`src/rtl/sap_cpu_pkg.sv`:
```
// Shared definitions for the single-accumulator CPU: opcodes, FSM states, default widths.
package sap_cpu_pkg;

  localparam int DEF_DATA_W = 8;
  localparam int DEF_ADDR_W = 4;
  localparam int DEF_OPC_W  = 4;

  localparam logic [3:0] OP_NOP = 4'h0;
  localparam logic [3:0] OP_LDA = 4'h1;
  localparam logic [3:0] OP_ADD = 4'h2;
  localparam logic [3:0] OP_SUB = 4'h3;
  localparam logic [3:0] OP_STA = 4'h4;
  localparam logic [3:0] OP_LDI = 4'h5;
  localparam logic [3:0] OP_JMP = 4'h6;
  localparam logic [3:0] OP_JC  = 4'h7;
  localparam logic [3:0] OP_JZ  = 4'h8;
  localparam logic [3:0] OP_OUT = 4'hE;
  localparam logic [3:0] OP_HLT = 4'hF;

  typedef enum logic [2:0] {
    ST_IDLE,
    ST_F1,
    ST_F2,
    ST_E1,
    ST_E2,
    ST_E3,
    ST_HALT
  } state_e;

endpackage

```
`src/rtl/sap_cpu_if.sv`:
```
// Host-facing bundle: program-load/run inputs plus output and status signals.
interface sap_cpu_if #(
  parameter int DATA_W = 8,
  parameter int ADDR_W = 4
);
  logic              prog_we;
  logic [ADDR_W-1:0] prog_addr;
  logic [DATA_W-1:0] prog_data;
  logic              run;
  logic [DATA_W-1:0] out_data;
  logic              out_valid;
  logic              halted;
  logic              busy;
  logic              cf;
  logic              zf;

  modport master (
    output prog_we, prog_addr, prog_data, run,
    input  out_data, out_valid, halted, busy, cf, zf
  );

  modport slave (
    input  prog_we, prog_addr, prog_data, run,
    output out_data, out_valid, halted, busy, cf, zf
  );
endinterface

```
`src/rtl/sap_cpu_ram.sv`:
```
// Program/data RAM: async read, sync write muxed between host and core, sync clear on reset.
module sap_cpu_ram #(
  parameter int DATA_W = 8,
  parameter int ADDR_W = 4
) (
  input  logic              clk,
  input  logic              rst,
  input  logic              host_we_i,
  input  logic [ADDR_W-1:0] host_addr_i,
  input  logic [DATA_W-1:0] host_data_i,
  input  logic              core_we_i,
  input  logic [ADDR_W-1:0] core_addr_i,
  input  logic [DATA_W-1:0] core_data_i,
  input  logic [ADDR_W-1:0] raddr_i,
  output logic [DATA_W-1:0] rdata_o
);
  localparam int DEPTH = 2 ** ADDR_W;

  logic [DATA_W-1:0] mem_q [DEPTH];
  logic              we;
  logic [ADDR_W-1:0] waddr;
  logic [DATA_W-1:0] wdata;

  // Host and core writes are never active together; core wins if they were.
  assign we    = host_we_i | core_we_i;
  assign waddr = core_we_i ? core_addr_i : host_addr_i;
  assign wdata = core_we_i ? core_data_i : host_data_i;

  always_ff @(posedge clk) begin
    if (rst) begin
      for (int i = 0; i < DEPTH; i++) mem_q[i] <= '0;
    end else if (we) begin
      mem_q[waddr] <= wdata;
    end
  end

  assign rdata_o = mem_q[raddr_i];

endmodule

```
`src/rtl/sap_cpu_core.sv`:
```
// Single-accumulator CPU: fetch/execute FSM, PC/MAR/IR/A/B/OUT registers, add/sub ALU, flags.
module sap_cpu_core
  import sap_cpu_pkg::*;
#(
  parameter int DATA_W = DEF_DATA_W,
  parameter int ADDR_W = DEF_ADDR_W,
  parameter int OPC_W  = DEF_OPC_W
) (
  input  logic     clk,
  input  logic     rst,
  sap_cpu_if.slave bus
);
  localparam int IMM_W = DATA_W - OPC_W;

  state_e            state_q, state_d;
  logic [ADDR_W-1:0] pc_q, pc_d, mar_q, mar_d;
  logic [DATA_W-1:0] ir_q, ir_d, a_q, a_d, b_q, b_d, out_q, out_d;
  logic              cf_q, cf_d, zf_q, zf_d, out_valid_q, out_valid_d;
  logic [DATA_W-1:0] ram_rdata;
  logic              host_we, core_we, busy;
  logic [OPC_W-1:0]  opc_ir, opc_f;
  logic [ADDR_W-1:0] operand;
  logic [DATA_W-1:0] imm;
  logic [DATA_W:0]   alu_sum;

  function automatic logic [DATA_W:0] alu_add(input logic [DATA_W-1:0] a,
                                              input logic [DATA_W-1:0] b,
                                              input logic sub);
    logic [DATA_W-1:0] b_eff;
    b_eff = sub ? ~b : b;
    return {1'b0, a} + {1'b0, b_eff} + {{DATA_W{1'b0}}, sub};
  endfunction

  // Opcodes with no execute step, including the unused 0x9-0xD range.
  function automatic logic is_nop(input logic [OPC_W-1:0] opc);
    return (opc == OPC_W'(OP_NOP)) || ((opc >= OPC_W'(4'h9)) && (opc <= OPC_W'(4'hD)));
  endfunction

  assign busy    = (state_q != ST_IDLE) && (state_q != ST_HALT);
  assign host_we = bus.prog_we && !busy;
  assign opc_ir  = ir_q[DATA_W-1 -: OPC_W];
  assign opc_f   = ram_rdata[DATA_W-1 -: OPC_W];
  assign operand = ir_q[ADDR_W-1:0];
  assign imm     = {{OPC_W{1'b0}}, ir_q[IMM_W-1:0]};
  assign alu_sum = alu_add(a_q, b_q, opc_ir == OPC_W'(OP_SUB));

  sap_cpu_ram #(.DATA_W(DATA_W), .ADDR_W(ADDR_W)) u_ram (
    .clk        (clk),
    .rst        (rst),
    .host_we_i  (host_we),
    .host_addr_i(bus.prog_addr),
    .host_data_i(bus.prog_data),
    .core_we_i  (core_we),
    .core_addr_i(mar_q),
    .core_data_i(a_q),
    .raddr_i    (mar_q),
    .rdata_o    (ram_rdata)
  );

  always_comb begin
    state_d     = state_q;
    pc_d        = pc_q;
    mar_d       = mar_q;
    ir_d        = ir_q;
    a_d         = a_q;
    b_d         = b_q;
    out_d       = out_q;
    cf_d        = cf_q;
    zf_d        = zf_q;
    out_valid_d = 1'b0;
    core_we     = 1'b0;
    unique case (state_q)
      ST_IDLE, ST_HALT: begin
        if (bus.run) begin
          pc_d    = '0;
          cf_d    = 1'b0;
          zf_d    = 1'b0;
          state_d = ST_F1;
        end
      end
      ST_F1: begin
        mar_d   = pc_q;
        state_d = ST_F2;
      end
      ST_F2: begin
        ir_d    = ram_rdata;
        pc_d    = pc_q + 1'b1;
        state_d = is_nop(opc_f) ? ST_F1 : ST_E1;
      end
      ST_E1: begin
        state_d = ST_F1;
        case (opc_ir)
          OPC_W'(OP_LDA), OPC_W'(OP_ADD), OPC_W'(OP_SUB), OPC_W'(OP_STA): begin
            mar_d   = operand;
            state_d = ST_E2;
          end
          OPC_W'(OP_LDI): a_d = imm;
          OPC_W'(OP_JMP): pc_d = operand;
          OPC_W'(OP_JC):  if (cf_q) pc_d = operand;
          OPC_W'(OP_JZ):  if (zf_q) pc_d = operand;
          OPC_W'(OP_OUT): begin
            out_d       = a_q;
            out_valid_d = 1'b1;
          end
          OPC_W'(OP_HLT): state_d = ST_HALT;
          default: ;
        endcase
      end
      ST_E2: begin
        state_d = ST_F1;
        case (opc_ir)
          OPC_W'(OP_LDA): a_d = ram_rdata;
          OPC_W'(OP_STA): core_we = 1'b1;
          default: begin
            b_d     = ram_rdata;
            state_d = ST_E3;
          end
        endcase
      end
      ST_E3: begin
        a_d     = alu_sum[DATA_W-1:0];
        cf_d    = alu_sum[DATA_W];
        zf_d    = (alu_sum[DATA_W-1:0] == '0);
        state_d = ST_F1;
      end
      default: state_d = ST_IDLE;
    endcase
  end

  always_ff @(posedge clk) begin
    if (rst) begin
      state_q     <= ST_IDLE;
      pc_q        <= '0;
      mar_q       <= '0;
      ir_q        <= '0;
      a_q         <= '0;
      b_q         <= '0;
      out_q       <= '0;
      cf_q        <= 1'b0;
      zf_q        <= 1'b0;
      out_valid_q <= 1'b0;
    end else begin
      state_q     <= state_d;
      pc_q        <= pc_d;
      mar_q       <= mar_d;
      ir_q        <= ir_d;
      a_q         <= a_d;
      b_q         <= b_d;
      out_q       <= out_d;
      cf_q        <= cf_d;
      zf_q        <= zf_d;
      out_valid_q <= out_valid_d;
    end
  end

  assign bus.out_data  = out_q;
  assign bus.out_valid = out_valid_q;
  assign bus.halted    = (state_q == ST_HALT);
  assign bus.busy      = busy;
  assign bus.cf        = cf_q;
  assign bus.zf        = zf_q;

endmodule

```
`src/flat_wrapper.sv`:
```
// flat-port wrapper written by rule: the top's interface ports become plain ports
module sap_cpu_core_flat import sap_cpu_pkg::*;
#(
  parameter int DATA_W = DEF_DATA_W,
  parameter int ADDR_W = DEF_ADDR_W,
  parameter int OPC_W  = DEF_OPC_W
)
  (clk, rst, bus_prog_we, bus_prog_addr, bus_prog_data, bus_run, bus_out_data, bus_out_valid, bus_halted, bus_busy, bus_cf, bus_zf);
  sap_cpu_if #(.DATA_W(DATA_W), .ADDR_W(ADDR_W)) bus_i ();
  input  logic clk;
  input  logic rst;
  input wire logic [$bits(bus_i.prog_we)-1:0] bus_prog_we;
  input wire logic [$bits(bus_i.prog_addr)-1:0] bus_prog_addr;
  input wire logic [$bits(bus_i.prog_data)-1:0] bus_prog_data;
  input wire logic [$bits(bus_i.run)-1:0] bus_run;
  output wire logic [$bits(bus_i.out_data)-1:0] bus_out_data;
  output wire logic [$bits(bus_i.out_valid)-1:0] bus_out_valid;
  output wire logic [$bits(bus_i.halted)-1:0] bus_halted;
  output wire logic [$bits(bus_i.busy)-1:0] bus_busy;
  output wire logic [$bits(bus_i.cf)-1:0] bus_cf;
  output wire logic [$bits(bus_i.zf)-1:0] bus_zf;
  assign bus_i.prog_we = bus_prog_we;
  assign bus_i.prog_addr = bus_prog_addr;
  assign bus_i.prog_data = bus_prog_data;
  assign bus_i.run = bus_run;
  assign bus_out_data = bus_i.out_data;
  assign bus_out_valid = bus_i.out_valid;
  assign bus_halted = bus_i.halted;
  assign bus_busy = bus_i.busy;
  assign bus_cf = bus_i.cf;
  assign bus_zf = bus_i.zf;
  sap_cpu_core #(.DATA_W(DATA_W), .ADDR_W(ADDR_W), .OPC_W(OPC_W)) u_core (.clk(clk), .rst(rst), .bus(bus_i));
endmodule
```
`config.mk`:
```
export PLATFORM = ihp-sg13g2
export DESIGN_NAME = sap_cpu_core_flat
export DESIGN_NICKNAME = d
export VERILOG_FILES = /design/src/rtl/sap_cpu_pkg.sv /design/src/rtl/sap_cpu_if.sv /design/src/rtl/sap_cpu_ram.sv /design/src/rtl/sap_cpu_core.sv /design/src/flat_wrapper.sv
export SDC_FILE = /design/constraint.sdc
export NUM_CORES = 1
export LEC_CHECK = 0
export BUFFER_PORTS_ARGS = -buffer_cell sg13g2_buf_2
export CORE_MARGIN = 20
export CORE_UTILIZATION = 45
export CTS_CLUSTER_SIZE = 5
export DETAILED_ROUTE_END_ITERATION = 8
export GPL_TIMING_DRIVEN = 0
export PLACE_DENSITY = 0.72
export RECOVER_POWER = 100
export SYNTH_ARGS = -nofsm -noshare
export SYNTH_HDL_FRONTEND = slang
export SYNTH_SLANG_ARGS = --single-unit
```
`constraint.sdc`:
```
create_clock -name clk -period 2.15 [get_ports clk]
set_input_delay 0.1075 -clock clk [delete_from_list [all_inputs] [get_ports clk]]
set_output_delay 0.1075 -clock clk [all_outputs]
set_load 0.005 [all_outputs]
```
==> results of run 1 <==
[Yosys cell counts, drive strengths merged]
cell / n / area share [%]
nor2b: 24 / 1.2
nor4: 3 / 0.24
xnor2: 20 / 1.6
and4: 2 / 0.16
and3: 2 / 0.14
a22oi: 11 / 0.65
mux2: 23 / 2.3
nand2: 191 / 7.5
and2: 22 / 1.1
or2: 2 / 0.098
xor2: 7 / 0.55
nand4: 5 / 0.29
dfrbpq: 178 / 47
a221oi: 14 / 1.1
mux4: 40 / 8.2
buf: 115 / 6.7
a21oi: 37 / 1.8
tiehi: 1 / 0.039
nor2: 35 / 1.5
nand2b: 146 / 7.2
nand3: 9 / 0.44
or4: 1 / 0.078
or3: 4 / 0.27
nor3: 16 / 0.82
inv: 12 / 0.35
nand3b: 4 / 0.27
o21ai: 165 / 8.1
a21o: 3 / 0.21
[flip-flops by register name (all words and copies together), names as in the netlist, named ones only]
name,flops
u_core.u_ram.mem_q,128
u_core.a_q,8
u_core.b_q,8
u_core.bus.out_data,8
u_core.ir_q,8
u_core.mar_q,4
u_core.pc_q,4
u_core.state_q,3
u_core.bus.cf,1
u_core.bus.out_valid,1
u_core.bus.zf,1
[cell families after synthesis]
group	Yosys count	share of synthesized area, %
xor gates and xnor gates	27	2.12
AOI/OAI and AO/OA	230	11.9
and+or+nand+nor	466	21.3
DFF	178	47.1
other	1	0.0392
buffers and inverters	127	7.02
muxes	63	10.5
[timing repair]
item	in CTS	in global routing
endpoints found under the setup margin	144	116
gates resized for setup	57	44
setup buffers	19	20
endpoints found under the hold margin	2	0
hold buffers	1	0
pin swaps	14	20
[through the flow]
step | TNS, ns | util, % | total power (µW)
final | 0 | 57.2 | 8320
after CTS | 0 | 56.5 | 8310
after global routing | -0.0340 | 57.2 | 8510
after floorplan | 0 | - | 4870
after detailed placement | -64.54 | 51.6 | 4980
after global placement | -0.0513 | 50.3 | 4960
[layer usage]
| metal | GRT usage (%) | up-vias | routed length (µm) |
|---|---|---|---|
| Metal2 | 23.6 | 4001 | 22200 |
| Metal5 | 0 | - | 105 |
| Metal1 | - | 4432 | - |
| Metal3 | 14.8 | 286 | 18100 |
| Metal4 | 0.585 | 9 | 2220 |
[where the power goes]
part / switching, µW / internal (µW)
sequential: 13.2 / 4530
clock: 1130 / 2230
combinational: 220 / 207
[critical path: cells and delay by family, from the launching register on]
family          cells  cell delay (ns)
simple gates        5             0.67
flops               1             0.19
xor+xnor            1             0.12
buf+inv             4             0.41
compound gates      4             0.58
[worst paths after layout]
path	startpoint	to	slack, ns	cells past startpoint
setup / recovery	u_core.ir_q[7]	u_core.bus.zf	0.08	14
hold / removal	bus_prog_data[6]	u_core.u_ram.mem_q[10][6]	0.14	5
setup reg to reg	u_core.ir_q[7]	u_core.bus.zf	0.08	14
hold reg to reg	u_core.u_ram.mem_q[9][5]	u_core.u_ram.mem_q[9][5]	0.30	2
[final cells by class]
cell class	instances	area share, %
Buffer	109	5.52
Clock buffer	49	6.60
Clock inverter	14	0.335
Inverter	12	0.287
Multi-Input combinational cell	786	37.6
Sequential cell	178	38.3
Tie cell	178	5.67
Timing Repair Buffer	136	5.70
==> out/metrics.cfg, run 1 <==
[status]
status = finished, violations left
violations = fanout limit

[pwr]
power_density_nw_per_um2 = 365
max-vdd-ir-drop_mv = 9.28
p_leak_uw = 1.21

[layout]
antenna_cells = 0
multi_input_area_um2 = 8560
fillCellCount = 2106
layout_commonest_cell = nand2_1
final_cell_mix = nand2_1, tiehi, dfrbpq_1
fin_nets = 1466
stdcell_area_um2 = 22800
syn_to_final_growth_pct = 23.1
ff_latch_area_um2 = 8720
drive_gt1_share_pct = 13.1
post_layout_nonfiller_instances = 1462

[yosys]
synth.distinct_cells = 38
ys.warnings.count = 1
yosysSeqAreaShare_pct = 47.1
netlist_area_um2 = 18500
ys_ff_latch = 178
syn_avg_cell_area_um2 = 16.9
syn-instance-count = 1092

[clocking]
cts_sinks = 178
cts-buffers-inserted = 49
htree_num_levels = 5
cts_tree = built
cts_buffer_depth = 3
cts.reportedPaths.clkPinSlew_ns = 0.03
root_buffer = buf_8
clk_latency_ns = 0.37

[drt]
drtPass1Iterations = 5
via_per_inst = 5.97
vias = 8728
wl_um = 42600
drt_iter0_markers = 525
antenna_left = 0
wl_per_cell_um = 29.2
drc = 0

[global_routing]
grt_start_max_net_pins = 17
first_global_vias = 8612
grt_pass1_wl_um = 63600
grt_usage_pct = 9.50
grt_overflow = 0
antenna_found_initial = 0

[place]
place_congestion = 0.453
dp_cells = 1367
preCtsSetupSlack_ns = -0.680
dp_hpwl_um = 32300
portBuffers = 27
place_area_um2 = 20500

[timing]
worstMarginPinSlew_ns = 0.413
hold_violations = 0
layout_setup_ws_ns = 0.0823
fmax_mhz = 484
final-setup-viol-count = 0
whs_ns = 0.145
drv_slew = 0
drv_fanout = 1
worst_clock_skew_ns = 0.0101
period_minus_slack_ns = 2.07
slew-limit-headroom_pct = 83.5
finalCritPeriodShare_pct = 96.2

[critical_path]
worstPathRequired_ns = 2.40
critical_path_class = register to register
cpPeakStageDelay_ns = 0.19
cp-end-kind = register
crit_chain = buf_16 > nand2b_2 > or2_2 > buf_8 > a221oi_1 > o21ai_1 > a221oi_1 > buf_4 > buf_2 > and4_1 > nor3_2 > xnor2_1 > nor4_2 > a21o_1
crit_fanout = 6
path_common_cell = a221oi_1
worst_ep_arrival_time_ns = 2.32
start_kind = register
cp_slowest_cell = dfrbpq_2

[worst_hold_path]
hold_path_class = primary input to register

[floorplanning]
die_w_um = 243
die_h_um = 243
row_count = 52
taps = 0
core_area_um2 = 39800
initial_utilization_pct = 46.5
die-area_um2 = 58900
num_io_pins = 29

[run]
cap_violations = 0

Power figures use the tool's default switching activity.
==> run 2, diff against run 1 <==
Settings changed: ABC_AREA set to 1, CORE_MARGIN 20 to unset, GPL_TIMING_DRIVEN 0 to unset, PLACE_DENSITY 0.72 to 0.73.
==> out/metrics.cfg, run 2 <==
[drt]
drtPass1Iterations = 4  ; was 5
antenna_left = 0  ; unchanged
via_per_inst = 5.56  ; was 5.97
wl_um = 34700  ; was 42600 µm
vias = 8198  ; was 8728
wl_per_cell_um = 23.6  ; was 29.2 µm
drc = 0  ; unchanged
drt_iter0_markers = 350  ; was 525

[floorplanning]
core_area_um2 = 37500  ; was 39800 µm²
die_h_um = 230  ; was 243 µm
taps = 0  ; unchanged
row_count = 51  ; was 52
num_io_pins = 29  ; unchanged
die-area_um2 = 52900  ; was 58900 µm²
initial_utilization_pct = 45.7  ; was 46.5%
die_w_um = 230  ; was 243 µm

[yosys]
synth_top_cell_area_share_pct = 50.9  ; was 47.1%
yosysSeqAreaShare_pct = 50.9  ; was 47.1%
synth_commonest_cells = o21ai_1, nand2_1, inv_1  ; was nand2_1, dfrbpq_1, o21ai_1
synth.distinct_cells = 33  ; was 38
synthMostInstantiatedCell = o21ai_1  ; was nand2_1
ys_ff_latch = 178  ; unchanged
synth_top_cell_by_area = dfrbpq_1  ; unchanged
syn-instance-count = 1186  ; was 1092
ys.warnings.count = 1  ; unchanged
netlist_area_um2 = 17100  ; was 18500 µm²
ys_top_cells_by_area = dfrbpq_1, o21ai_1, nand2_1  ; was dfrbpq_1, mux4_1, o21ai_1
syn_avg_cell_area_um2 = 14.4  ; was 16.9 µm²
ys.flop_type = dfrbpq_1  ; unchanged

[timing]
final-setup-viol-count = 0  ; unchanged
rsz0062_at_grt = false
finalSetupTns_ns = 0  ; unchanged
hold_violations = 0  ; unchanged
slew-limit-headroom_pct = 85.9  ; was 83.5%
drv_slew = 0  ; unchanged
worstMarginPinSlew_ns = 0.353  ; was 0.413 ns
drv_fanout = 1  ; unchanged
fmax_mhz = 520  ; was 484 MHz
finalCritPeriodShare_pct = 89.4  ; was 96.2%
worst_clock_skew_ns = 0.00568  ; was 0.0101 ns
whs_ns = 0.0322  ; was 0.145 ns
period_minus_slack_ns = 1.92  ; was 2.07 ns

[critical_path]
worst_ep_arrival_time_ns = 2.15  ; was 2.32 ns
cp_slowest_cell = dfrbpq_1  ; was dfrbpq_2
critical_path_class = register to register  ; unchanged
crit_chain = inv_1 > nor2_2 > inv_1 > nor2_1 > nand2_2 > buf_2 > nand2b_1 > o21ai_1 > nor3_1 > buf_1 > nand2_1 > inv_2 > nand2_1 > o21ai_1  ; was buf_16 > nand2b_2 > or2_2 > buf_8 > a221oi_1 > o21ai_1 > a221oi_1 > buf_4 > buf_2 > and4_1 > nor3_2 > xnor2_1 > nor4_2 > a21o_1
cpPeakStageDelay_ns = 0.22  ; was 0.19 ns
worstPathRequired_ns = 2.38  ; was 2.40 ns
crit_fanout = 8  ; was 6
start_kind = register  ; unchanged
cp-end-kind = register  ; unchanged

[layout]
layout_commonest_cell = o21ai_1  ; was nand2_1
top_register = u_core.u_ram.mem_q  ; unchanged
largest_reg_flops = 128  ; unchanged
fillCellCount = 2135  ; was 2106
syn_to_final_growth_pct = 18.2  ; was 23.1%
antenna_cells = 0  ; unchanged
fin_nets = 1478  ; was 1466
final_cell_mix = o21ai_1, nand2_1, inv_1  ; was nand2_1, tiehi, dfrbpq_1
drive_gt1_share_pct = 9.50  ; was 13.1%

[global_routing]
first_global_vias = 8309  ; was 8612
grtUsagemetal2_pct = 20.8  ; was 23.6%
grt_most_used_layer = Metal2  ; unchanged
grt_start_max_net_pins = 17  ; unchanged
grt_pass1_wl_um = 54500  ; was 63600 µm
gr-usage-metal4_pct = 0.00826  ; was 0.585%
grt_usage_pct = 8.86  ; was 9.50%
grt_overflow = 0  ; unchanged
antenna_found_initial = 0  ; unchanged
gr-usage-metal3_pct = 15.1  ; was 14.8%

[pwr]
p_leak_uw = 1.17  ; was 1.21 µW
p_sw_uw = 1930  ; was 1360 µW
max-vdd-ir-drop_mv = 14.2  ; was 9.28 mV
power.share.switching_pct = 21.2  ; was 16.3%
comb_power_share_pct = 11.4  ; was 5.1%
clockPowerShare_pct = 36.5  ; was 40.3%
p_seq_share_pct = 52.1  ; was 54.6%
internal_power_uw = 7200  ; was 6960 µW
power_density_nw_per_um2 = 451  ; was 365 nW/µm²
p_total_uw = 9130  ; was 8320 µW

[clocking]
cts-buffers-inserted = 49  ; unchanged
ctsResizeCount = 0  ; was 57
cts_buffer_depth = 3  ; unchanged
cts_tree = built  ; unchanged
postCtsSetupRepairBufs = 0  ; was 19
ctsHoldBuffers = 1  ; unchanged
cts.reportedPaths.clkPinSlew_ns = 0.03  ; about the same
htree_num_levels = 5  ; unchanged
cts_sinks = 178  ; unchanged
clk_latency_ns = 0.37  ; about the same
root_buffer = buf_8  ; unchanged

[place]
portBuffers = 28  ; was 27
dp_hpwl_um = 26600  ; was 32300 µm
place_congestion = 0.487  ; was 0.453

[run]
cap_violations = 0  ; unchanged

[status]
status = finished, violations left  ; unchanged
violations = fanout limit  ; unchanged

[worst_hold_path]
hold_path_class = primary input to register  ; unchanged

-- run 2: changes by cell type after synthesis, moves of 19 or more --
cell	previous run	this run
a21oi_1	37	94
and2_1	22	3
buf_4	23	3
inv_1	12	180
mux2_1	23	2
mux4_1	40	0
nand2_2	2	47
nand2b_1	145	11
nand3_1	9	62
nor2b_1	22	3
o21ai_1	165	223
-- run 2: metrics by stage --
| step | area [µm²] | setup WS (ns) | util [%] | cells |
|---|---|---|---|---|
| floorplan | 18400 | 0.558 | - | 1363 |
| global placement | 18700 | 0.377 | 49.9 | 1410 |
| detailed placement | 18700 | 0.350 | 49.9 | 1410 |
| CTS | 20300 | 0.318 | 54.2 | 1474 |
| global route | 20200 | 0.0604 | 54.0 | 1474 |
| finish | 20200 | 0.228 | 54.0 | 1474 |
-- run 2: layout make-up --
cell class,count,area [µm²],area share [%]
Sequential cell,178,8720,43.1
Multi-Input combinational cell,746,6660,32.9
Clock buffer,49,1500,7.44
Tie cell,178,1290,6.39
Inverter,199,1110,5.47
Timing Repair Buffer,110,867,4.29
Clock inverter,14,76.2,0.377
-- run 2: cells by family (layout without fill, tap and decap cells) --
| kind of cell | count (synthesis) | count (layout) | synth area share [%] |
|---|---|---|---|
| other | 1 | 178 | 0.0424 |
| XOR/XNOR | 21 | 21 | 1.78 |
| multiplexers | 2 | 2 | 0.212 |
| flip-flops | 178 | 178 | 50.9 |
| AND/OR/NAND/NOR | 382 | 382 | 18.5 |
| AO/OA/AOI/OAI | 341 | 341 | 18.7 |
| buffers and inverters | 261 | 372 | 9.86 |
-- run 2: power groups by stage --
stage	clock, µW	combinational (µW)	sequential, µW
4_1_cts	3340	1030	4750
3_3_place_gp	0	1010	4790
6_report	3330	1040	4750
5_1_grt	3490	1170	4760
2_1_floorplan	0	722	4750
3_5_place_dp	0	1020	4790
-- run 2: worst paths after layout --
path / depth (start not counted) / startpoint / slack (ns) / endpoint
min reg2reg: 2 / u_core.bus.out_data[5] / 0.28 / u_core.bus.out_data[5]
min: 4 / bus_run / 0.03 / u_core.bus.cf
max reg2reg: 14 / u_core.ir_q[6] / 0.23 / u_core.u_ram.mem_q[14][3]
max: 14 / u_core.ir_q[6] / 0.23 / u_core.u_ram.mem_q[14][3]
-- run 2: worst max-delay path: cells and delay by family (launching register included) --
family,cells,cell delay [ns]
AO/OA/AOI/OAI,2,0.17
buffers and inverters,5,0.59
flip-flops,1,0.22
AND/OR/NAND/NOR,7,0.80
-- run 2: per-layer routing --
layer | wire length (µm) | part of all wire (%) | vias up
Metal5 | 33 | 0.095 | -
Metal4 | 944 | 2.7 | 2
Metal3 | 16500 | 48 | 163
Metal2 | 17200 | 50 | 3690
Metal1 | - | - | 4343
==> run 3, diff against run 2 <==
==> constraint.sdc (replaced) <==
create_clock -name clk -period 2.15 [get_ports clk]
set_input_delay 0.43 -clock clk [delete_from_list [all_inputs] [get_ports clk]]
set_output_delay 0.43 -clock clk [all_outputs]
set_load 0.005 [all_outputs]
==> out/metrics.cfg, run 3 (same netlist as run 2, synthesis figures left out) <==
[timing]
final-setup-viol-count = 0  ; unchanged
rsz0062_at_grt = false  ; unchanged
fmax_mhz = 519  ; was 520 MHz
finalSetupTns_ns = 0  ; unchanged
worst_clock_skew_ns = 0.00680  ; was 0.00568 ns
layout_setup_ws_ns = 0.224  ; was 0.228 ns
slew-limit-headroom_pct = 82.9  ; was 85.9%
finalCritPeriodShare_pct = 89.6  ; was 89.4%
drv_fanout = 1  ; unchanged
period_minus_slack_ns = 1.93  ; was 1.92 ns
drv_slew = 0  ; unchanged
worstMarginPinSlew_ns = 0.430  ; was 0.353 ns
hold_violations = 0  ; unchanged

[clocking]
htree_num_levels = 5  ; unchanged
root_buffer = buf_8  ; unchanged
cts.reportedPaths.clkPinSlew_ns = 0.03  ; about the same
cts_sinks = 178  ; unchanged
postCtsSetupRepairBufs = 0  ; unchanged
ctsResizeCount = 0  ; unchanged
ctsHoldBuffers = 0  ; was 1
cts-buffers-inserted = 49  ; unchanged
clk_latency_ns = 0.37  ; about the same
cts_buffer_depth = 3  ; unchanged
cts_tree = built  ; unchanged

[layout]
top_register = u_core.u_ram.mem_q  ; unchanged
fin_nets = 1481  ; was 1478
final_cell_mix = o21ai_1, nand2_1, inv_1  ; unchanged
syn_to_final_growth_pct = 18.3  ; was 18.2%
layout_commonest_cell = o21ai_1  ; unchanged
antenna_cells = 0  ; unchanged
fillCellCount = 2178  ; was 2135
largest_reg_flops = 128  ; unchanged
drive_gt1_share_pct = 8.19  ; was 9.50%

[drt]
via_per_inst = 5.66  ; was 5.56
drtPass1Iterations = 5  ; was 4
wl_um = 35000  ; was 34700 µm
antenna_left = 0  ; unchanged
vias = 8355  ; was 8198
wl_per_cell_um = 23.7  ; was 23.6 µm
drt_iter0_markers = 542  ; was 350
drc = 0  ; unchanged

[pwr]
power_density_nw_per_um2 = 451  ; about the same
comb_power_share_pct = 11.4  ; about the same
p_leak_uw = 1.16  ; was 1.17 µW
p_total_uw = 9140  ; was 9130 µW
power.share.switching_pct = 21.1  ; was 21.2%
p_sw_uw = 1930  ; about the same
clockPowerShare_pct = 36.6  ; was 36.5%
internal_power_uw = 7210  ; was 7200 µW
max-vdd-ir-drop_mv = 12.5  ; was 14.2 mV
p_seq_share_pct = 52.0  ; was 52.1%

[floorplanning]
core_area_um2 = 37500  ; unchanged
taps = 0  ; unchanged
row_count = 51  ; unchanged
initial_utilization_pct = 45.7  ; unchanged
num_io_pins = 29  ; unchanged
die_h_um = 230  ; unchanged
die-area_um2 = 52900  ; unchanged
die_w_um = 230  ; unchanged

[place]
portBuffers = 28  ; unchanged
preCtsSetupSlack_ns = 0.335  ; was 0.350 ns
dp_hpwl_um = 27100  ; was 26600 µm
place_congestion = 0.504  ; was 0.487

[global_routing]
grt_pass1_wl_um = 54600  ; was 54500 µm
grt_start_max_net_pins = 17  ; unchanged
grt_overflow = 0  ; unchanged
antenna_found_initial = 0  ; unchanged
grt_usage_pct = 8.93  ; was 8.86%
first_global_vias = 8391  ; was 8309

[critical_path]
worst_ep_arrival_time_ns = 2.16  ; was 2.15 ns
critical_path_class = register to register  ; unchanged
cp-end-kind = register  ; unchanged
worstPathRequired_ns = 2.38  ; about the same
cp_slowest_cell = dfrbpq_1  ; unchanged
r2r-start = u_core.ir_q[6]  ; unchanged
crit_chain = inv_1 > nor2_2 > inv_1 > nor2_2 > nand2_2 > buf_1 > nand2b_1 > o21ai_1 > nor3_1 > buf_1 > nand2_1 > inv_1 > nand2_1 > o21ai_1  ; was inv_1 > nor2_2 > inv_1 > nor2_1 > nand2_2 > buf_2 > nand2b_1 > o21ai_1 > nor3_1 > buf_1 > nand2_1 > inv_2 > nand2_1 > o21ai_1
start_kind = register  ; unchanged
path_common_cell = inv_1
crit_fanout = 8  ; unchanged
worstSetupStartpoint = u_core.ir_q[6]  ; unchanged
cpPeakStageDelay_ns = 0.22  ; about the same

[worst_hold_path]
hold_start = u_core.bus.out_data[5]  ; was bus_run
hold_path_class = register to register  ; was primary input to register

[status]
violations = fanout limit  ; unchanged
status = finished, violations left  ; unchanged

[run]
cap_violations = 0  ; unchanged

run 3: cell types whose count changed in the layout (fill, tap and decap cells not counted):
cell / before / now
nand2_2: 37 / 30
inv_1: 202 / 207
nand2_1: 204 / 211
a21oi_1: 94 / 95
buf_8: 33 / 37
inv_2: 10 / 5
buf_4: 1 / 0
dlygate4sd3_1: 1 / 0
buf_2: 29 / 20
a21oi_2: 4 / 3
buf_1: 79 / 89
run 3: worst paths after layout:
| path | endpoint | slack (ns) | cells after the start |
|---|---|---|---|
| hold / removal | u_core.bus.out_data[5] | 0.28 | 2 |
| setup / recovery | u_core.u_ram.mem_q[13][6] | 0.22 | 14 |
| hold reg to reg | u_core.bus.out_data[5] | 0.28 | 2 |
| setup reg to reg | u_core.u_ram.mem_q[13][6] | 0.22 | 14 |
run 3: layout make-up:
| class | count | area (µm²) | area share (%) |
|---|---|---|---|
| multi-input combinational | 746 | 6630 | 32.8 |
| timing repair buffer | 113 | 922 | 4.55 |
| clock inverter | 14 | 76.2 | 0.376 |
| sequential | 178 | 8720 | 43.1 |
| tie | 178 | 1290 | 6.38 |
| clock buffer | 49 | 1500 | 7.43 |
| inverter | 199 | 1100 | 5.42 |
run 3: power groups by stage:
stage | clock (µW) | combinational (µW) | sequential [µW]
3_5_place_dp | 0 | 1020 | 4790
3_3_place_gp | 0 | 997 | 4790
6_report | 3340 | 1040 | 4750
4_1_cts | 3370 | 1020 | 4750
5_1_grt | 3510 | 1150 | 4760
2_1_floorplan | 0 | 722 | 4750
run 3: worst max-delay path, delay by kind of cell (launching register included):
family / cells / cell delay [ns]
AO/OA/AOI/OAI: 2 / 0.16
flip-flops: 1 / 0.22
AND/OR/NAND/NOR: 7 / 0.75
buffers and inverters: 5 / 0.66
run 3: layer usage:
| metal | vias to the layer above | global-route usage [%] | part of all wire, % | wire (µm) |
|---|---|---|---|---|
| Metal3 | 250 | 15.2 | 47 | 16400 |
| Metal2 | 3753 | 20.9 | 49 | 17000 |
| Metal4 | 4 | 0.116 | 4.7 | 1640 |
| Metal1 | 4348 | - | - | - |
| Metal5 | - | 0 | 0.097 | 34 |
run 3: stage by stage:
step	cells	util [%]	cell area, µm²	hold WS, ns
floorplan	1363	-	18400	0.273
global placement	1414	50.1	18800	0.278
detailed placement	1414	50.1	18800	0.279
CTS	1477	54.3	20400	0.246
global route	1477	54.0	20200	0.299
finish	1477	54.0	20200	0.284
